--- config.mk ---
export PLATFORM = asap7
export DESIGN_NAME = song_player_sched
export DESIGN_NICKNAME = d
export VERILOG_FILES = /design/src/rtl/song_pkg.sv /design/src/rtl/note_timer.sv /design/src/rtl/song_player_sched.sv
export SDC_FILE = /design/constraint.sdc
export NUM_CORES = 1
export LEC_CHECK = 0
export ABC_CLOCK_PERIOD_IN_PS = 186
export BUFFER_PORTS_ARGS = -buffer_cell BUFx2_ASAP7_75t_R
export CAP_MARGIN = 10
export CORE_MARGIN = 1
export CORE_UTILIZATION = 52
export CORNER = BC
export CTS_BUF_LIST = BUFx4_ASAP7_75t_R BUFx8_ASAP7_75t_R
export DETAILED_ROUTE_END_ITERATION = 6
export PLACE_DENSITY = 0.91
export RECOVER_POWER = 25
export SETUP_SLACK_MARGIN = 15.0
export SLEW_MARGIN = 20
export SYNTH_ARGS = -nofsm -noshare
export SYNTH_HDL_FRONTEND = slang
export SYNTH_SLANG_ARGS = --single-unit
--- constraint.sdc ---
# times in ps, capacitances in fF
create_clock -name clk_100mhz -period 186 [get_ports clk_100mhz]
set_input_delay 9.3 -clock clk_100mhz [delete_from_list [all_inputs] [get_ports clk_100mhz]]
set_output_delay 9.3 -clock clk_100mhz [all_outputs]
set_load 10 [all_outputs]
--- src/rtl/song_pkg.sv ---
// Shared song-memory constants and playback state encoding for the recorder and player.
package song_pkg;

   localparam int unsigned ADDR_W = 10;
   localparam int unsigned DATA_W = 8;
   localparam int unsigned NOTE_W = 7;

   localparam logic [DATA_W-1:0] END_SIGNAL    = 8'h7C;
   localparam logic [DATA_W-1:0] BLANK_NOTE    = 8'h7F;
   localparam logic [ADDR_W-1:0] START_ADDRESS = 10'd753;
   localparam logic [ADDR_W-1:0] MAX_ADDRESS   = 10'd997;

   typedef enum logic [1:0] {
      IDLE,
      FETCH,
      WAIT,
      HOLD
   } play_state_t;

endpackage

--- src/rtl/note_timer.sv ---
// Note-period counter: counts 0..CYCLES-1 while enabled, flags the last count.
module note_timer #(
   parameter int unsigned CYCLES = 25000000
) (
   input  logic clk_100mhz,
   input  logic reset,
   input  logic clear,
   input  logic enable,
   output logic terminal_c
);

   localparam int unsigned CNT_W = (CYCLES > 1) ? $clog2(CYCLES) : 1;
   localparam logic [CNT_W-1:0] LAST = CNT_W'(CYCLES - 1);

   logic [CNT_W-1:0] count;

   assign terminal_c = enable && (count == LAST);

   always_ff @(posedge clk_100mhz) begin
      if (reset || clear) begin
         count <= '0;
      end else if (enable) begin
         count <= terminal_c ? '0 : count + CNT_W'(1);
      end
   end

endmodule

--- src/rtl/song_player_sched.sv ---
// Song BRAM port owner: recorder writes take priority, a playback reader
// steps through the stored song and feeds notes to the tone generator.
module song_player_sched
   import song_pkg::*;
#(
   parameter int unsigned CYCLES_PER_NOTE = 25000000,
   parameter int unsigned BRAM_LATENCY    = 2
) (
   input  logic              clk_100mhz,
   input  logic              reset,
   input  logic              play_start,
   input  logic              play_stop,
   input  logic              rec_active,
   input  logic              rec_write_enable,
   input  logic [ADDR_W-1:0] rec_address,
   input  logic [DATA_W-1:0] rec_value,
   output logic [ADDR_W-1:0] bram_addr,
   output logic [DATA_W-1:0] bram_din,
   output logic              bram_we,
   input  logic [DATA_W-1:0] bram_dout,
   output logic [NOTE_W-1:0] note_out,
   output logic              note_valid,
   output logic              playing,
   output logic              done
);

   localparam int unsigned LAT_W = (BRAM_LATENCY > 1) ? $clog2(BRAM_LATENCY) : 1;

   play_state_t       state;
   logic [ADDR_W-1:0] play_addr;
   logic [LAT_W-1:0]  lat_cnt;
   logic              hold_done_c;
   logic              read_blank_c;

   note_timer #(
      .CYCLES (CYCLES_PER_NOTE)
   ) u_note_timer (
      .clk_100mhz (clk_100mhz),
      .reset      (reset),
      .clear      (state != HOLD),
      .enable     (state == HOLD),
      .terminal_c (hold_done_c)
   );

   // Recorder owns the port whenever it asks; the player reads in the gaps.
   assign bram_we   = rec_write_enable && !reset;
   assign bram_din  = rec_value;
   assign bram_addr = rec_write_enable ? rec_address : play_addr;

   // Any byte with the top bit set is not a playable note.
   assign read_blank_c = (bram_dout == BLANK_NOTE) || bram_dout[DATA_W-1];

   always_ff @(posedge clk_100mhz) begin
      if (reset) begin
         state      <= IDLE;
         play_addr  <= START_ADDRESS;
         lat_cnt    <= '0;
         note_out   <= '0;
         note_valid <= 1'b0;
         playing    <= 1'b0;
         done       <= 1'b0;
      end else begin
         done <= 1'b0;
         if ((state != IDLE) && (play_stop || rec_active)) begin
            state      <= IDLE;
            note_valid <= 1'b0;
            playing    <= 1'b0;
         end else begin
            case (state)
               IDLE: begin
                  if (play_start && !rec_active && !play_stop) begin
                     state     <= FETCH;
                     play_addr <= START_ADDRESS;
                     playing   <= 1'b1;
                  end
               end
               FETCH: begin
                  if (!rec_write_enable) begin
                     state   <= WAIT;
                     lat_cnt <= LAT_W'(BRAM_LATENCY - 1);
                  end
               end
               WAIT: begin
                  if (lat_cnt != '0) begin
                     lat_cnt <= lat_cnt - LAT_W'(1);
                  end else if (bram_dout == END_SIGNAL) begin
                     state      <= IDLE;
                     done       <= 1'b1;
                     note_valid <= 1'b0;
                     playing    <= 1'b0;
                  end else if (read_blank_c) begin
                     note_valid <= 1'b0;
                     state      <= HOLD;
                  end else begin
                     note_out   <= bram_dout[NOTE_W-1:0];
                     note_valid <= 1'b1;
                     state      <= HOLD;
                  end
               end
               HOLD: begin
                  if (hold_done_c) begin
                     if (play_addr == MAX_ADDRESS) begin
                        state      <= IDLE;
                        done       <= 1'b1;
                        note_valid <= 1'b0;
                        playing    <= 1'b0;
                     end else begin
                        play_addr <= play_addr + ADDR_W'(1);
                        state     <= FETCH;
                     end
                  end
               end
               default: state <= IDLE;
            endcase
         end
      end
   end

endmodule

==> out/qor.yml, run 1 <==
outcome:
  run_status: "complete, but fails checks"
  violated_checks: "setup timing"
clocking:
  cts.path.max_buffers: 2
  tritoncts_clock_tree: "done"
  cts.htree.levels: 2
  clk_pin_slew_ps: 23
  cts.root.buffer_cell: "BUFx4"
  worstSkewPairLatency_ps: 45
  number_of_buffers_created_by_cts: 5
  cts_num_sinks: 48
timing:
  clock_skew_ps: 3.17
  setup_failing_eps_final: 31
  rsz0062_at_grt: "yes"
  relSlewSlack: 0.825
  final_critical_path_setup_slack_ps: -20.1
  timing.final.crit_share: 1.11
  achievable-frequency_mhz: 4850
  slew_violations: 0
  finalCriticalPeriod_ps: 206
  final_report_hold_violation_count: 0
  tns_ps: -305
  worst_slew_pin_slew_ps: 55.9
global_routing:
  first_global_vias: 3374
  grt_use_m4: 0.0344
  grt_use_m3: 0.250
  grt.busiest_layer: "M3"
  grtUsagem2: 0.206
  grt_first_pass_wirelength_um: 1590
  overflow: 0
  total_routing_resource_utilization_after_global_routing: 0.110
  grt_start_max_net_pins: 20
critical_path:
  critical_path_buf_inv_count: 0
  worst_ep_arrival_time_ps: 243
  worst_r2r_startpoint: "u_note_timer.count[3]"
  timing.reg2reg.setup_slack_ps: -20
  critical-path-top-delay-family: "simple AND/OR/NAND/NOR gates"
  worst-setup-path-type: "flip-flop to flip-flop"
  worst_ep_required_time_ps: 223
  critical_path.max_fanout: 7
  critical-path-slowest-cell: "OR5x1"
  cp_most_frequent_cell: "OR5x1"
  critPathLaunchType: "flip-flop"
  r2r.worst_path.cells: 5
  critical_path.cell_chain: "OR5x1, OR3x2, OR5x1, XOR2x2, AND2x2"
  worstReg2RegEnd: "u_note_timer.count[14]"
  crit_path_max_incr_delay_ps: 46
  critPathCaptureType: "flip-flop"
die:
  placeableCoreArea_um2: 75.1
  placement_rows: 32
  ios: 61
  fp.dieW_um: 10.8
  dieHeight_um: 10.8
  area_enclosed_by_the_die_boundary_um2: 116
  start_util: 0.531
finish:
  fillCellCount: 293
  layout.cells.most_common_list: "71 x BUFx3, 56 x BUFx2, 46 x DFFHQNx1, 22 x AO21x1"
  layout_area_overhead_pct: 35.3
  fin_nets: 468
  layout.cells.non_filler: 501
  layout.cells.most_common: "BUFx3"
  antenna-diode-count: 0
  final_core_density: 0.718
  final_layout_size_suffix_gt1_frac: 0.517
run:
  max_cap_viol_count: 0
route:
  wire_per_inst_um: 2.10
  first_pass_iters: 4
  total_via_count_in_the_routed_design: 3523
  drt_iter0_markers: 93
  detail_route.wirelength_um: 1050
  vias_per_cell: 7.03
  drcViolationCount: 0
  ant_nets: 0
synth:
  synth.yosys.seq_area_share: 0.351
  ys_warn_count: 1
  synthesis.area_um2: 39.9
  synthCells: 309
  synth-seq-cells: 48
  syn-mean-instance-area_um2: 0.129
  synth_top_cell_by_area: "DFFHQNx1"
  netlist-cell-type-count: 32
  synth_area_leaders: "DFFHQNx1 35%, OAI21x1 5.3%, AO21x1 5.0%"
  synth_top_cell_area_share: 0.351
  syn_nets: 341
place:
  gpl.final_weighted_congestion: 0.570
  place_inst: 452
  buffer_ports.inserted: 44
  detailedPlacementHpwl_um: 630
worst_hold_path:
  hold_start: "reset"
  min_delay_path_depth: 4
  min-delay-path-class: "input pin to flip-flop"
  worst_hold_path.endpoint: "lat_cnt"
pwr:
  ir_drop_uv: 6030
  power.static_leakage_nw: 40.5
  cellPowerDensity_nw_per_um2: 13600
-- stage by stage --
stage / area [um2] / power [mW] / worst slack [ps] / hold WS (ps)
after floorplan: 40.3 / 0.500 / -21.9 / 4.03
after global placement: 48.5 / 0.512 / -14.9 / 18.8
after detailed placement: 48.5 / 0.514 / -17.6 / 18.8
after CTS: 52.8 / 0.722 / -14.8 / 0.254
after global routing: 53.9 / 0.743 / -22.6 / 2.89
final: 53.9 / 0.734 / -20.1 / 1.15
-- kinds of logic (layout without fill, tap and decap cells) --
kind of cell	count (synthesis)	count (layout)	synth area share
AOI/OAI and AO/OA	74	75	0.226
DFF	48	48	0.351
xor gates and xnor gates	7	7	0.0282
and+or+nand+nor	135	137	0.321
buffers and inverters	45	170	0.0742
-- cell usage after synthesis (all sizes together) --
| cell type | count |
|---|---|
| OAI21 | 18 |
| AOI21 | 3 |
| XOR2 | 6 |
| AO22 | 1 |
| NOR3 | 4 |
| AND5 | 2 |
| OA211 | 13 |
| OR2 | 17 |
| NAND2 | 22 |
| OA21 | 4 |
| OA31 | 3 |
| AND4 | 1 |
| XNOR2 | 1 |
| AND3 | 22 |
| NOR2 | 15 |
| OR4 | 13 |
| BUF | 24 |
| OR5 | 9 |
| AND2 | 9 |
| NAND3 | 2 |
| AO211 | 6 |
| AOI211 | 1 |
| OR3 | 19 |
| OAI22 | 1 |
| DFFHQN | 48 |
| AO21 | 24 |
| INV | 21 |
-- per-layer routing --
metal / vias up / routed length, um
M5: 4 / 50
M7: - / 0
M2: 1823 / 318
M1: 1348 / -
M6: 0 / 0
M4: 66 / 120
M3: 282 / 563
-- repair_timing --
action	4_1_cts	5_1_grt
endpoints found under the hold margin	11	0
hold buffers	18	0
pin swaps	28	16
endpoints found under the setup margin	41	47
cloned	4	0
setup buffers	12	7
gates resized for setup	20	15
-- worst reg2reg max path: stages, from the launching register on --
cell	delay, ps
DFFHQNx1	41
OR5x1	46
OR3x2	37
OR5x1	35
XOR2x2	26
AND2x2	15
-- report_power, final --
group | internal, mW | total (mW) | switching, mW
clock | 0.0735 | 0.216 | 0.142
combinational | 0.0547 | 0.124 | 0.0692
sequential | 0.391 | 0.394 | 0.00338
-- how the worst max path moves through the flow --
stage / startpoint / cells past startpoint / end / slack [ps]
6_report: u_note_timer.count[3] / 5 / u_note_timer.count[14] / -20
5_1_grt: u_note_timer.count[3] / 5 / u_note_timer.count[14] / -23
4_1_cts: u_note_timer.count[3] / 5 / u_note_timer.count[14] / -15
3_5_place_dp: u_note_timer.count[3] / 5 / u_note_timer.count[23] / -18
3_3_place_gp: u_note_timer.count[4] / 5 / u_note_timer.count[14] / -15
2_1_floorplan: u_note_timer.count[0] / 5 / u_note_timer.count[14] / -22
-- flip-flops by register name, summed over array words and instances (netlist names) --
register	flops
u_note_timer.count	25
play_addr	10
note_out	7
state	2
done	1
lat_cnt	1
note_valid	1
playing	1
-- final cells by class --
cell class / count / area (um2) / share of cell area
Tap cell: 64 / 1.87 / 0.0346
Multi-Input combinational cell: 219 / 24.1 / 0.447
Clock buffer: 5 / 0.510 / 0.00946
Inverter: 21 / 0.919 / 0.0170
Sequential cell: 48 / 14.0 / 0.260
Timing Repair Buffer: 141 / 12.3 / 0.228
Clock inverter: 3 / 0.219 / 0.00405
No activity file was read; power rests on OpenSTA's default activity.
==> run 2: changes to the inputs <==
--- a/config.mk
+++ b/config.mk
@@ -5,17 +5,15 @@
 export SDC_FILE = /design/constraint.sdc
 export NUM_CORES = 1
 export LEC_CHECK = 0
-export ABC_CLOCK_PERIOD_IN_PS = 186
+export ABC_CLOCK_PERIOD_IN_PS = 165
 export BUFFER_PORTS_ARGS = -buffer_cell BUFx2_ASAP7_75t_R
 export CAP_MARGIN = 10
-export CORE_MARGIN = 1
 export CORE_UTILIZATION = 52
 export CORNER = BC
 export CTS_BUF_LIST = BUFx4_ASAP7_75t_R BUFx8_ASAP7_75t_R
 export DETAILED_ROUTE_END_ITERATION = 6
 export PLACE_DENSITY = 0.91
 export RECOVER_POWER = 25
-export SETUP_SLACK_MARGIN = 15.0
 export SLEW_MARGIN = 20
 export SYNTH_ARGS = -nofsm -noshare
 export SYNTH_HDL_FRONTEND = slang
==> constraint.sdc (replaced) <==
# times in ps, capacitances in fF
create_clock -name clk_100mhz -period 165 [get_ports clk_100mhz]
set_input_delay 8.25 -clock clk_100mhz [delete_from_list [all_inputs] [get_ports clk_100mhz]]
set_output_delay 8.25 -clock clk_100mhz [all_outputs]
set_load 10 [all_outputs]
==> run 2 against run 1 <==
Against the previous run:
- the run still ends with setup timing unresolved
- largest cell class unchanged
- power increased by 18%
- critical endpoint unchanged
- die area is the same
- largest power group unchanged
- wire length increased by 4.1%
- sequential share of layout area is 0.68 points lower
==> out/qor.yml, run 2 (same netlist as run 1, synthesis figures left out) <==
run:
  max_cap_viol_count: 0
clocking:
  worstSkewPairLatency_ps: 44
  cts_num_sinks: 48
  cts.htree.levels: 2
  tritoncts_clock_tree: "done"
  cts.path.max_buffers: 2
  cts.root.buffer_cell: "BUFx4"
  number_of_buffers_created_by_cts: 5
  clk_pin_slew_ps: 20
die:
  ios: 61
  fp.dieW_um: 10.8
  area_enclosed_by_the_die_boundary_um2: 116
  start_util: 0.531
  placement_rows: 32
  placeableCoreArea_um2: 75.1
  dieHeight_um: 10.8
finish:
  layout.cells.non_filler: 513
  final_layout_size_suffix_gt1_frac: 0.530
  layout_area_overhead_pct: 38.9
  seqCellArea_um2: 14.0
  fillCellCount: 265
  final_core_density: 0.737
  layout.cells.most_common: "BUFx3"
  fin_nets: 480
  regMostFlops: "u_note_timer.count"
  max_reg_flops: 25
  layout_top_registers: "u_note_timer.count: 25 flops, play_addr: 10 flops, note_out: 7 flops"
  antenna-diode-count: 0
  layout.cells.most_common_list: "81 x BUFx3, 53 x BUFx2, 46 x DFFHQNx1, 22 x AO21x1"
  multi_input_comb_area_um2: 24.0
place:
  gpl.final_weighted_congestion: 0.593
  dp_worst_setup_slack_ps: -40.6
  detailedPlacementHpwl_um: 670
  buffer_ports.inserted: 44
  place_inst: 464
pwr:
  power.static_leakage_nw: 42.5
  cellPowerDensity_nw_per_um2: 15600
  post-layout-total-power_uw: 866
  ir_drop_uv: 6640
route:
  drt_iter0_markers: 48
  detail_route.wirelength_um: 1100
  ant_nets: 0
  drcViolationCount: 0
  vias_per_cell: 7.23
  wire_per_inst_um: 2.14
  total_via_count_in_the_routed_design: 3707
  first_pass_iters: 4
timing:
  hold_slack_ps: 3.89
  worst_slew_pin_slew_ps: 67.1
  rsz0062_at_grt: "yes"
  timing.final.crit_share: 1.22
  achievable-frequency_mhz: 4980
  final_critical_path_setup_slack_ps: -35.8
  relSlewSlack: 0.790
  finalCriticalPeriod_ps: 201
  clock_skew_ps: 3.34
  final_report_hold_violation_count: 0
  slew_violations: 0
  setup_failing_eps_final: 47
global_routing:
  grt_start_max_net_pins: 16
  grt_first_pass_wirelength_um: 1650
  first_global_vias: 3538
  total_routing_resource_utilization_after_global_routing: 0.115
  overflow: 0
worst_hold_path:
  min_delay_path_depth: 5
  min-delay-path-class: "input pin to flip-flop"
critical_path:
  crit_path_max_incr_delay_ps: 44
  critical_path.max_fanout: 7
  cp_most_frequent_cell: "OR5x1"
  critical-path-slowest-cell: "OR5x1"
  worst_ep_required_time_ps: 203
  r2r.worst_path.cells: 5
  critPathLaunchType: "flip-flop"
  critPathCaptureType: "flip-flop"
  worst_ep_arrival_time_ps: 238
  critical_path.cell_chain: "OR5x1, OR3x2, OR5x1, XOR2x2, AND2x2"
  worst-setup-path-type: "flip-flop to flip-flop"
outcome:
  violated_checks: "setup timing"
  run_status: "complete, but fails checks"
## run 2: cell count changes in the layout (fill, tap and decap cells not counted), sizes merged
cell	change
INV	-3
BUF	+15
## run 2: timing repair
item                                    4_1_cts  5_1_grt
gates cloned                                  5        0
endpoints found under the hold margin        10        0
pin swaps                                    26       22
setup buffers                                 8       15
endpoints found under the setup margin       51       52
resized for setup                            28       15
hold buffers                                 17        0
## run 2: path summary, 6_finish.rpt
path | startpoint | to | slack [ps]
min | bram_dout[7] | done | 4
max | u_note_timer.count[1] | u_note_timer.count[14] | -36
max reg2reg | u_note_timer.count[1] | u_note_timer.count[14] | -36
min reg2reg | u_note_timer.count[21] | u_note_timer.count[21] | 49
## run 2: per-layer routing
layer | track usage | wire length, um | share of wire | up-vias
M4 | 0.0355 | 146 | 0.13 | 63
M5 | 0.0432 | 52 | 0.047 | 6
M3 | 0.258 | 572 | 0.52 | 344
M1 | - | - | - | 1371
M6 | 0.00172 | 0 | 0 | 0
M2 | 0.216 | 324 | 0.30 | 1923
M7 | 0 | 0 | 0 | -
## run 2: critical path, delay by kind of cell (launching register included)
kind                      cells  cell delay (ps)
xor gates and xnor gates      1               26
DFF                           1               40
and+or+nand+nor               4              127
## run 2: where the power goes
| group | total (mW) | switching (mW) | leakage, nW | internal (mW) |
|---|---|---|---|---|
| clock | 0.272 | 0.143 | 0.685 | 0.129 |
| sequential | 0.444 | 0.00316 | 7.73 | 0.441 |
| combinational | 0.150 | 0.0816 | 34.1 | 0.0687 |
| total | 0.866 | 0.228 | 42.5 | 0.638 |
## run 2: metrics by stage
step | area, um2 | TNS (ps)
2_1_floorplan | 40.3 | -1082
3_3_place_gp | 49.6 | -1016
3_5_place_dp | 49.6 | -1125
4_1_cts | 53.8 | -823
5_1_grt | 55.4 | -1135
6_report | 55.4 | -996
## run 2: final cells by class
type                    instances  share of cell area
well taps                      64              0.0337
flip-flops and latches         48               0.253
repair buffers                153               0.247
inverters                      21              0.0166
multi-input cells             219               0.433
clock buffers                   8              0.0161
==> run 3: changes to the inputs <==
--- a/config.mk
+++ b/config.mk
@@ -6,7 +6,7 @@
 export NUM_CORES = 1
 export LEC_CHECK = 0
 export ABC_CLOCK_PERIOD_IN_PS = 165
-export BUFFER_PORTS_ARGS = -buffer_cell BUFx2_ASAP7_75t_R
+export BUFFER_PORTS_ARGS = -buffer_cell BUFx4_ASAP7_75t_R
 export CAP_MARGIN = 10
 export CORE_UTILIZATION = 52
 export CORNER = BC
==> run 3 against run 2 <==
Against the previous run:
- the run still ends with setup timing unresolved
- critical endpoint is now u_note_timer.count[21]
- cell area rose by 1.7%
- combinational power grew 3%
- largest power group unchanged
- global-route usage is 0.39 points lower
- clock-buffer cell count is 3 lower
- setup slack worse by 0.86 ps
- critical path depth is the same
- critical path type unchanged
- die area unchanged
- register-to-register slack about the same
- flip-flop and latch count stayed put
- clock power down 13%
- sequential share of layout area fell by 0.44 points
==> out/qor.yml, run 3 (same netlist as run 1, synthesis figures left out) <==
outcome:
  violated_checks: "setup timing"
  run_status: "complete, but fails checks"
die:
  dieHeight_um: 10.8
  placement_rows: 32
  fp.dieW_um: 10.8
  start_util: 0.531
  ios: 61
  placeableCoreArea_um2: 75.1
  area_enclosed_by_the_die_boundary_um2: 116
route:
  drt_iter0_markers: 61
  drcViolationCount: 0
  vias_per_cell: 7.02
  total_length_of_routed_m4_wires_um: 123
  ant_nets: 0
  wire_per_inst_um: 2.06
  wirelength_m2_um: 329
  total_via_count_in_the_routed_design: 3599
  detail_route.wirelength_um: 1060
  first_pass_iters: 4
  route.m3.wl_um: 572
pwr:
  comb_power_share: 0.185
  p_int_uw: 599
  power.static_leakage_nw: 44.2
  p_clk_frac: 0.284
  power.net_switching_uw: 237
  ir_drop_uv: 6450
  sequentialPowerShare: 0.531
  cellPowerDensity_nw_per_um2: 14800
  swShare: 0.283
clocking:
  cts.htree.levels: 2
  cts.root.buffer_cell: "BUFx4"
  cts.path.max_buffers: 2
  clk_pin_slew_ps: 22
  worstSkewPairLatency_ps: 45
  cts_num_sinks: 48
  tritoncts_clock_tree: "done"
  number_of_buffers_created_by_cts: 5
global_routing:
  first_global_vias: 3376
  grt_start_max_net_pins: 16
  grt_first_pass_wirelength_um: 1600
  total_routing_resource_utilization_after_global_routing: 0.111
  overflow: 0
timing:
  relSlewSlack: 0.820
  achievable-frequency_mhz: 4960
  setup_failing_eps_final: 41
  final_critical_path_setup_slack_ps: -36.7
  final_report_hold_violation_count: 0
  clock_skew_ps: 3.15
  finalCriticalPeriod_ps: 202
  worst_slew_pin_slew_ps: 57.7
  rsz0062_at_grt: "yes"
  slew_violations: 0
  timing.final.crit_share: 1.22
critical_path:
  worst_ep_required_time_ps: 200
  critPathLaunchType: "flip-flop"
  cp_most_frequent_cell: "OR3x2"
  worst-setup-path-type: "flip-flop to flip-flop"
  critical_path_buf_inv_count: 0
  worst_ep_arrival_time_ps: 236
  critical-path-slowest-cell: "OR5x1"
  critical-path-top-delay-family: "simple AND/OR/NAND/NOR gates"
  critical_path.max_fanout: 6
  critical_path.cell_chain: "OR5x1, OR3x2, OR3x2, OR3x1, AOI21x1"
  crit_path_max_incr_delay_ps: 46
  critPathCaptureType: "flip-flop"
finish:
  antenna-diode-count: 0
  layout_top_registers: "u_note_timer.count: 25 flops, play_addr: 10 flops, note_out: 7 flops"
  layout_area_overhead_pct: 41.2
  layout.cell_area.non_filler_um2: 56.3
  regMostFlops: "u_note_timer.count"
  final_core_density: 0.750
  fin_nets: 480
  layout.cells.most_common: "BUFx3"
  final_layout_size_suffix_gt1_frac: 0.528
  max_reg_flops: 25
  layout.cells.most_common_list: "88 x BUFx3, 47 x DFFHQNx1, 40 x BUFx4, 22 x AO21x1"
worst_hold_path:
  min-delay-path-class: "input pin to flip-flop"
place:
  gpl.final_weighted_congestion: 0.592
  post_dp_cell_area_um2: 51.0
  detailedPlacementHpwl_um: 655
  buffer_ports.inserted: 44
run:
  max_cap_viol_count: 0
==> run 3: cell count changes in the layout (fill, tap and decap cells not counted), moves of 3 or more <==
cell,before,now
BUFx3,81,88
BUFx2,53,10
INVx3,0,3
BUFx4,7,40
==> run 3: stage by stage <==
| step | setup slack, ps | hold slack [ps] | instances | power [mW] | setup TNS (ps) |
|---|---|---|---|---|---|
| detailed placement | -42.6 | 16.7 | 466 | 0.596 | -1067 |
| finish | -36.7 | 0.658 | 513 | 0.836 | -985 |
| global placement | -37.5 | 16.7 | 466 | 0.594 | -992 |
| floorplan | -42.9 | 2.98 | 309 | 0.564 | -1082 |
| global route | -40.2 | -0.672 | 513 | 0.851 | -1118 |
| CTS | -33.1 | 0.0844 | 509 | 0.822 | -821 |
==> run 3: what timing repair did <==
item,CTS,global route
setup endpoints to repair,47,51
pin swaps,29,20
gates resized for setup,26,11
setup buffers,22,7
cloned,4,0
hold buffers,10,0
endpoints found under the hold margin,8,0
==> run 3: final timing paths <==
check / from / to / slack (ps) / cells past startpoint
max: u_note_timer.count[3] / u_note_timer.count[21] / -37 / 5
min: bram_dout[4] / note_out[4] / 0.7 / 3
max reg2reg: u_note_timer.count[3] / u_note_timer.count[21] / -37 / 5
min reg2reg: u_note_timer.count[23] / u_note_timer.count[23] / 49 / 2
==> run 3: power by group through the flow <==
stage | clock network [mW] | logic [mW] | registers (mW)
global route | 0.249 | 0.159 | 0.444
finish | 0.237 | 0.155 | 0.444
floorplan | 0 | 0.102 | 0.461
detailed placement | 0 | 0.134 | 0.462
CTS | 0.231 | 0.147 | 0.444
global placement | 0 | 0.132 | 0.462
==> run 3: final cells by class <==
class | instances | area (um2)
multi-input cells | 219 | 23.9
fillers | 290 | 18.8
repair buffers | 153 | 14.9
flip-flops and latches | 48 | 14.0
well taps | 64 | 1.87
inverters | 21 | 0.919
clock buffers | 5 | 0.510
clock inverters | 3 | 0.219
==> run 3: worst min-delay path, cell delays in order <==
cell	delay (ps)
BUFx2	11
BUFx4	18
OA211x2	21
==> run 3: layer usage <==
layer / part of all wire / GRT usage / up-vias
M1: - / - / 1372
M2: 0.31 / 0.219 / 1884
M3: 0.54 / 0.251 / 290
M4: 0.12 / 0.0355 / 47
M5: 0.031 / 0.0246 / 6
M6: 0 / 0.00172 / 0
M7: 0 / 0 / -
